$ cat config.mk
export PLATFORM = asap7
export DESIGN_NAME = stump_controller
export DESIGN_NICKNAME = d
export VERILOG_FILES = /design/src/rtl/stump_ctrl_pkg.sv /design/src/rtl/stump_cond_eval.sv /design/src/rtl/stump_controller.sv
export SDC_FILE = /design/constraint.sdc
export NUM_CORES = 1
export LEC_CHECK = 0
export ABC_AREA = 0
export BUFFER_PORTS_ARGS = -buffer_cell BUFx4_ASAP7_75t_R
export CAP_MARGIN = 10
export CELL_PAD_IN_SITES_DETAIL_PLACEMENT = 1
export CELL_PAD_IN_SITES_GLOBAL_PLACEMENT = 2
export CORE_MARGIN = 1
export CORE_UTILIZATION = 23
export CORNER = TC
export CTS_BUF_LIST = BUFx4_ASAP7_75t_R BUFx8_ASAP7_75t_R
export DETAILED_ROUTE_END_ITERATION = 6
export HOLD_SLACK_MARGIN = 8.0
export PLACE_DENSITY = 0.88
export SYNTH_ARGS = -nofsm -noshare
export SYNTH_HDL_FRONTEND = slang
export SYNTH_HIERARCHICAL = 1
export SYNTH_MINIMUM_KEEP_SIZE = 0
export SYNTH_SLANG_ARGS = --single-unit
$ cat constraint.sdc
# times in ps, capacitances in fF
create_clock -name clk -period 288 [get_ports clk]
set_clock_uncertainty 5 [all_clocks]
set_input_delay 14.4 -clock clk [delete_from_list [all_inputs] [get_ports clk]]
set_output_delay 14.4 -clock clk [all_outputs]
set_load 0.5 [all_outputs]
$ cat src/rtl/stump_ctrl_pkg.sv
// Shared encodings for the STUMP control unit: FSM states, opcodes,
// branch condition codes and condition-flag bit positions.
package stump_ctrl_pkg;

   typedef enum logic [2:0] {
      S_FETCH   = 3'b001,
      S_EXECUTE = 3'b010,
      S_MEMORY  = 3'b100
   } state_t;

   localparam logic [2:0] OP_ADD  = 3'b000;
   localparam logic [2:0] OP_ADC  = 3'b001;
   localparam logic [2:0] OP_SUB  = 3'b010;
   localparam logic [2:0] OP_SBC  = 3'b011;
   localparam logic [2:0] OP_AND  = 3'b100;
   localparam logic [2:0] OP_OR   = 3'b101;
   localparam logic [2:0] OP_LDST = 3'b110;
   localparam logic [2:0] OP_BCC  = 3'b111;

   typedef enum logic [3:0] {
      C_AL = 4'h0, C_NV = 4'h1, C_HI = 4'h2, C_LS = 4'h3,
      C_CC = 4'h4, C_CS = 4'h5, C_NE = 4'h6, C_EQ = 4'h7,
      C_VC = 4'h8, C_VS = 4'h9, C_PL = 4'hA, C_MI = 4'hB,
      C_GE = 4'hC, C_LT = 4'hD, C_GT = 4'hE, C_LE = 4'hF
   } cond_t;

   localparam int FLAG_N = 3;
   localparam int FLAG_Z = 2;
   localparam int FLAG_V = 1;
   localparam int FLAG_C = 0;

endpackage

$ cat src/rtl/stump_cond_eval.sv
// Branch condition evaluator: decides whether a Bcc is taken from the
// 4-bit condition field and the {N,Z,V,C} flags.
module stump_cond_eval
   import stump_ctrl_pkg::*;
(
   input  logic [3:0] cond,
   input  logic [3:0] flags,
   output logic       taken
);

   logic n, z, v, c;

   assign n = flags[FLAG_N];
   assign z = flags[FLAG_Z];
   assign v = flags[FLAG_V];
   assign c = flags[FLAG_C];

   always_comb begin
      taken = 1'b0;
      case (cond_t'(cond))
         C_AL: taken = 1'b1;
         C_NV: taken = 1'b0;
         C_HI: taken = !c && !z;
         C_LS: taken = c || z;
         C_CC: taken = !c;
         C_CS: taken = c;
         C_NE: taken = !z;
         C_EQ: taken = z;
         C_VC: taken = !v;
         C_VS: taken = v;
         C_PL: taken = !n;
         C_MI: taken = n;
         C_GE: taken = (n == v);
         C_LT: taken = (n != v);
         C_GT: taken = !z && (n == v);
         C_LE: taken = z || (n != v);
         default: taken = 1'b0;
      endcase
   end

endmodule

$ cat src/rtl/stump_controller.sv
// STUMP control unit: one-hot FETCH/EXECUTE/MEMORY sequencer with
// combinational datapath control decode. Define STUMP_MEM_WAIT_EN to add
// the mem_ready handshake that stretches FETCH and MEMORY.
module stump_controller
   import stump_ctrl_pkg::*;
#(
   parameter logic [2:0] PC_REG = 3'd7
) (
   input  logic        clk,
   input  logic        rst,
   input  logic [15:0] ir,
   input  logic [3:0]  flags,
`ifdef STUMP_MEM_WAIT_EN
   input  logic        mem_ready,
`endif
   output logic [2:0]  state,
   output logic        fetch_en,
   output logic        reg_write,
   output logic        cc_en,
   output logic        mem_ren,
   output logic        mem_wen,
   output logic [2:0]  alu_func,
   output logic [1:0]  shift_op,
   output logic [2:0]  dest,
   output logic [2:0]  src_a,
   output logic [2:0]  src_b,
   output logic        ext_op,
   output logic        imm_type,
   output logic        addr_sel
);

   state_t     cur, nxt;
   logic       ready;
   logic       taken;
   logic [2:0] opcode;

`ifdef STUMP_MEM_WAIT_EN
   assign ready = mem_ready;
`else
   assign ready = 1'b1;
`endif

   assign opcode = ir[15:13];
   assign state  = cur;

   stump_cond_eval u_cond (
      .cond  (ir[11:8]),
      .flags (flags),
      .taken (taken)
   );

   always_ff @(posedge clk) begin
      if (rst) cur <= S_FETCH;
      else     cur <= nxt;
   end

   always_comb begin
      nxt       = cur;
      fetch_en  = 1'b0;
      reg_write = 1'b0;
      cc_en     = 1'b0;
      mem_ren   = 1'b0;
      mem_wen   = 1'b0;
      alu_func  = 3'b000;
      shift_op  = 2'b00;
      dest      = 3'b000;
      src_a     = 3'b000;
      src_b     = 3'b000;
      ext_op    = 1'b0;
      imm_type  = 1'b0;
      addr_sel  = 1'b0;

      unique case (cur)
         S_FETCH: begin
            if (ready) nxt = S_EXECUTE;
            fetch_en = 1'b1;
            mem_ren  = 1'b1;
         end
         S_EXECUTE: begin
            if (opcode == OP_LDST) nxt = S_MEMORY;
            else                   nxt = S_FETCH;
            if (opcode == OP_BCC) begin
               src_a     = PC_REG;
               dest      = PC_REG;
               ext_op    = 1'b1;
               imm_type  = 1'b1;
               reg_write = taken;
            end else if (opcode == OP_LDST) begin
               // address = src_a + (reg or imm); ALU forced to ADD
               alu_func = OP_ADD;
               ext_op   = ir[12];
               src_a    = ir[7:5];
               src_b    = ir[4:2];
            end else begin
               alu_func  = opcode;
               ext_op    = ir[12];
               dest      = ir[10:8];
               src_a     = ir[7:5];
               src_b     = ir[4:2];
               shift_op  = ir[12] ? 2'b00 : ir[1:0];
               reg_write = 1'b1;
               cc_en     = ir[11];
            end
         end
         S_MEMORY: begin
            if (ready) nxt = S_FETCH;
            addr_sel = 1'b1;
            dest     = ir[10:8];
            if (ir[11]) begin
               mem_wen = 1'b1;
            end else begin
               mem_ren   = 1'b1;
               reg_write = 1'b1;
            end
         end
         default: nxt = S_FETCH;
      endcase

      // reset silences every control output; only the state register shows
      if (rst) begin
         fetch_en  = 1'b0;
         reg_write = 1'b0;
         cc_en     = 1'b0;
         mem_ren   = 1'b0;
         mem_wen   = 1'b0;
         alu_func  = 3'b000;
         shift_op  = 2'b00;
         dest      = 3'b000;
         src_a     = 3'b000;
         src_b     = 3'b000;
         ext_op    = 1'b0;
         imm_type  = 1'b0;
         addr_sel  = 1'b0;
      end
   end

endmodule

==> flow_metrics.tcl, run 1 <==
set metrics [dict create \
    yosys_warnings 33 \
    grt_setup_unrepaired "false" \
    critical_path_buf_inv_count 2 \
    synth_ff_type "DFFHQNx1" \
    maxSlewHeadroom_pct 80.95 \
    gp_congestion 0.4746 \
    drv_cap 0 \
    grt_usage_pct 5.079 \
    finalSetupTns_ps 0 \
    path_max_fanout 16 \
    cts.sinks 3 \
    ios 47 \
    slowest_delay_ps 64 \
    power_leakage_nw 15.16 \
    final_util_pct 41.97 \
    synth_nets 97 \
    die_w_um 7.823 \
    h-tree-depth 1 \
    antenna_left 0 \
    synth_seq_area_share_pct 11.21 \
    fillerInstances 244 \
    syn_area_um2 7.800 \
    vias_per_cell 5.470 \
    numPlacedInstances 159 \
    start_util_pct 23.81 \
    slew_viol_final 0 \
    cpLargestDelayFamily "simple AND/OR/NAND/NOR gates" \
    grt_pass1_wl_um 390 \
    m4_length_um 22 \
    cp-start-kind "register" \
    tightest_slew_ps 60.97 \
    first_pass_iters 2 \
    hp-class "primary input to register" \
    layoutNonFillerInstCount 164 \
    wl_m3_um 103 \
    row_count 21 \
    synth.distinct_cells 28 \
    crit_path_end_kind "output pin" \
    worst_path_most_repeated_cell "AND4x2" \
    dpl.hpwl_um 212.2 \
    clk_pin_slew_worst_paths_ps 10 \
    clockBufferDepth 2 \
    status "completed" \
    numCtsBuffers 3 \
    grt_pass1_vias 896 \
    crit_slowest_cell "DFFHQNx1" \
    vdd_ir_drop_max_mv 3.140 \
    worstSkewPairLatency_ps 44 \
    worstPathRequired_ps 269 \
    die_y_um 7.823 \
    timing.final.crit_share_pct 94.23 \
    drt_iter0_markers 37 \
    drc_errors 0 \
    crit_chain "INVx3 > AND4x2 > AND4x2 > BUFx4" \
    antenna_cells 0 \
    netlist_instances 75 \
    crit_type "register to output pin" \
    final_nets 145 \
    cp.arrival_ps 252 \
    cts_resized 0 \
    cellPowerDensity_mw_per_mm2 6351 \
    avgSynthCellArea_um2 0.1040 \
    ys_ff_latch 3 \
    min_period_ps 271.4 \
    timing.fmax_mhz 3685 \
    port_buffers 46 \
    die_area_um2 61.20 \
    finalHoldViolCount 0 \
    drt-total-wl_um 241 \
    largest_register_ffs 3 \
    cts_tree "built" \
    area_growth_pct 76.27 \
    drive_gt1_share_pct 68.85 \
    detail_route.wl_per_cell_um 1.470 \
    wl_m2_um 83 \
    synthArstFlopShare_pct 0 \
    overflow 0 \
    num_vias 897 \
    grt_max_degree 17 \
    cts-root-buf "BUFx4" \
    core_area_um2 32.76 \
    setup_viol 0 \
]
==> report_power, final <==
| part | internal, mW | switching, mW | total, mW |
|---|---|---|---|
| Combinational | 0.0240 | 0.0148 | 0.0388 |
| Sequential | 0.0152 | 0.00222 | 0.0174 |
| Clock | 0.0245 | 0.00663 | 0.0311 |
| Total | 0.0637 | 0.0236 | 0.0873 |
==> metrics by stage <==
step | area, um^2 | power [mW] | setup slack, ps | hold slack [ps]
after global routing | 13.75 | 0.09077 | 7.615 | 15.82
after floorplan | 7.800 | 0.03732 | 85.58 | 25.40
after CTS | 13.75 | 0.08818 | 16.62 | 13.86
final | 13.75 | 0.08732 | 16.61 | 14.49
after global placement | 13.27 | 0.05625 | 34.79 | 52.61
after detailed placement | 13.27 | 0.05669 | 33.85 | 52.80
==> cell families (layout without fill, tap and decap cells) <==
kind of cell    after synthesis  count (layout)  synth area share (%)
simple gates                 32              32                 41.50
compound gates               22              22                 32.90
flops                         3               3                 11.21
buf+inv                      18              65                 14.39
==> layer usage <==
metal / global-route usage, % / part of all wire [%]
M3: 8.994 / 43
M7: 0 / 0
M2: 9.657 / 34
M5: 3.674 / 13
M4: 3.056 / 9.1
M6: 0 / 0
==> final cells by class <==
cell class | count | area [um^2] | area share (%)
Sequential cell | 3 | 0.8748 | 6.363
Clock buffer | 4 | 0.4082 | 2.969
Timing Repair Buffer | 47 | 4.768 | 34.68
Inverter | 14 | 0.6707 | 4.878
Multi-Input combinational cell | 54 | 5.803 | 42.21
Tap cell | 42 | 1.225 | 8.908
==> cell usage after synthesis (all sizes together) (2+ instances only) <==
cell type	n	area, um^2
AND2	4	0.3499
AND3	9	0.8602
AND4	7	0.7727
AO21	7	0.6124
AO32	5	0.6415
BUF	4	0.4520
DFFHQN	3	0.8748
INV	14	0.6707
NAND2	2	0.2333
OA21	6	0.6124
OR2	4	0.4082
OR3	3	0.2624
==> cells in the final DEF, fill, tap and decap left out, types with 2 or more instances in the layout <==
| master | n |
|---|---|
| DFFHQNx1 | 3 |
| AO32x2 | 4 |
| OR2x4 | 2 |
| AND2x2 | 4 |
| INVx1 | 11 |
| OA21x2 | 6 |
| AND3x2 | 5 |
| OR2x2 | 2 |
| AO21x1 | 7 |
| AND4x1 | 3 |
| INVx2 | 2 |
| OR3x1 | 3 |
| BUFx4 | 50 |
| AND3x1 | 4 |
| AND4x2 | 4 |
==> repair_timing <==
action,4_1_cts,5_1_grt
setup buffers,0,0
endpoints found under the setup margin,0,0
hold endpoints to repair,1,0
hold buffers,1,0
==> worst register-to-register path, delay by kind of cell (launching register included) <==
kind	cells	stage delay, ps
DFF	1	64
and+or+nand+nor	1	60
buffers and inverters	2	38
AOI/OAI and AO/OA	1	24
==> final timing paths <==
path                            startpoint          end  slack (ps)  cells past startpoint
worst max-delay path              state[1]  shift_op[0]          17                      4
worst min register to register    state[2]     state[1]          66                      1
worst max register to register    state[1]     state[0]          93                      4
worst min-delay path                   rst     state[1]          14                      3
(Power assumes the default switching activity.)
==> inputs of run 2 (changes only) <==
clock period = 320 ps   (was 288 ps; I/O delays follow)
==> run 2 against run 1 <==
Effect of this change:
- sequential cell count unchanged
- clock power down 9.3%
- count of clock-buffer cells in the layout unchanged
- non-clock buffer count unchanged
- utilization stayed put
- cell count did not move
- register-to-register slack improved by 32 ps
- sequential power fell by 10%
- critical path depth unchanged
- combinational power decreased by 10%
- critical path type unchanged
- largest power group unchanged
==> flow_metrics.tcl, run 2 (synthesis gave the netlist of run 1 again) <==
set metrics [dict create \
    worstPathRequired_ps 299 \
    grt_max_degree 17 \
    cp-start-kind "register" \
    timing.final.crit_share_pct 85.43 \
    path_max_fanout 16 \
    ff_latch_area_um2 0.8748 \
    p_switching_mw 0.02142 \
    gp_congestion 0.4744 \
    p_seq_share_pct 19.8 \
    numCtsBuffers 3 \
    power_leakage_nw 15.16 \
    setup_ws_ps 46.62 \
    cts_tree "built" \
    worstHoldEndpoint "state[1]" \
    first_pass_iters 2 \
    vias_per_cell 5.524 \
    start_util_pct 23.81 \
    cellPowerDensity_mw_per_mm2 5727 \
    tightest_slew_ps 60.16 \
    min_period_ps 273.4 \
    die_area_um2 61.20 \
    largest_register_ffs 3 \
    power_frac_clock_pct 35.8 \
    final_common_cell "BUFx4" \
    cts-root-buf "BUFx4" \
    m4_length_um 23 \
    ios 47 \
    intPower_mw 0.05730 \
    drt-total-wl_um 245 \
    finalSetupTns_ps 0 \
    setup_viol 0 \
    layout_common_cells "BUFx4 (50), INVx1 (11), AO21x1 (7)" \
    finalPower_mw 0.07874 \
    fillerInstances 241 \
    r2r_end "state[0]" \
    grt_pass1_vias 962 \
    numPlacedInstances 159 \
    cts.sinks 3 \
    port_buffers 46 \
    num_vias 906 \
    rr_startpoint "state[1]" \
    grt_usage_pct 5.200 \
    p_sw_share_pct 27.21 \
    hp-start "rst" \
    comb_power_share_pct 44.4 \
    core_area_um2 32.76 \
    post-place-ws_ps 62.34 \
    drt_iter0_markers 13 \
    finalHoldViolCount 0 \
    drv_cap 0 \
    clk_pin_slew_worst_paths_ps 10 \
    detail_route.wl_per_cell_um 1.494 \
    overflow 0 \
    reg2reg_depth 4 \
    status "completed" \
    wl_m2_um 86 \
    worstSkewPairLatency_ps 44 \
    hold_depth 3 \
    grt_setup_unrepaired "false" \
    layoutNonFillerInstCount 164 \
    die_y_um 7.823 \
    r2r_setup_slack_ps 125 \
    timing.fmax_mhz 3658 \
    area_growth_pct 76.27 \
    vdd_ir_drop_max_mv 2.621 \
    drc_errors 0 \
    antenna_left 0 \
    dpl.hpwl_um 215.5 \
    multi_input_area_um2 5.803 \
    drive_gt1_share_pct 68.85 \
    row_count 21 \
    h-tree-depth 1 \
    die_w_um 7.823 \
    grt_pass1_wl_um 397 \
    slew_viol_final 0 \
    crit_path_end_kind "output pin" \
    maxSlewHeadroom_pct 81.20 \
    hp-class "primary input to register" \
    fin_hold_ws_ps 15.73 \
    clockBufferDepth 2 \
    final_nets 145 \
    wl_m3_um 107 \
    crit_type "register to output pin" \
    antenna_cells 0 \
    cp.arrival_ps 252 \
]
## run 2: power groups by stage
stage                     registers [mW]  clock network (mW)  logic, mW
after floorplan                   0.0157                   0     0.0179
after global placement            0.0159                   0     0.0348
after detailed placement          0.0159                   0     0.0351
after CTS                         0.0156              0.0285     0.0354
after global routing              0.0158              0.0294     0.0369
final                             0.0156              0.0282     0.0349
## run 2: final cells by class
type,instances,area share (%)
timing repair buffer,47,34.68
sequential,3,6.363
tap,42,8.908
inverter,14,4.878
clock buffer,4,2.969
multi-input combinational,54,42.21
## run 2: stage by stage
| step | utilization [%] | instance area (um^2) |
|---|---|---|
| 2_1_floorplan | - | 7.800 |
| 3_3_place_gp | 40.50 | 13.27 |
| 3_5_place_dp | 40.50 | 13.27 |
| 4_1_cts | 41.97 | 13.75 |
| 5_1_grt | 41.97 | 13.75 |
| 6_report | 41.97 | 13.75 |
## run 2: worst max-delay path by stage
stage / endpoint / start / slack, ps
final: shift_op[0] / state[1] / 47
after global routing: shift_op[0] / state[1] / 38
after CTS: shift_op[0] / state[1] / 46
after detailed placement: reg_write / ir[11] / 62
after global placement: reg_write / ir[11] / 64
after floorplan: reg_write / ir[10] / 114
## run 2: repair_timing
action                                 in CTS  in global routing
hold buffers                                1                  0
resized for setup                           0                  0
setup buffers                               0                  0
endpoints found under the hold margin       1                  0
## run 2: layer usage
metal / vias to the layer above / track usage [%] / part of all wire, %
M3: 60 / 9.957 / 44
M6: 0 / 0 / 0
M2: 442 / 9.907 / 35
M5: 0 / 3.098 / 11
M1: 367 / - / -
M7: - / 0 / 0
M4: 37 / 2.778 / 9.4
## run 2: critical path: stages, from the launching register on
cell and delay [ps]:
DFFHQNx1 64, INVx3 15, AND4x2 60, AND4x2 42
BUFx4 24
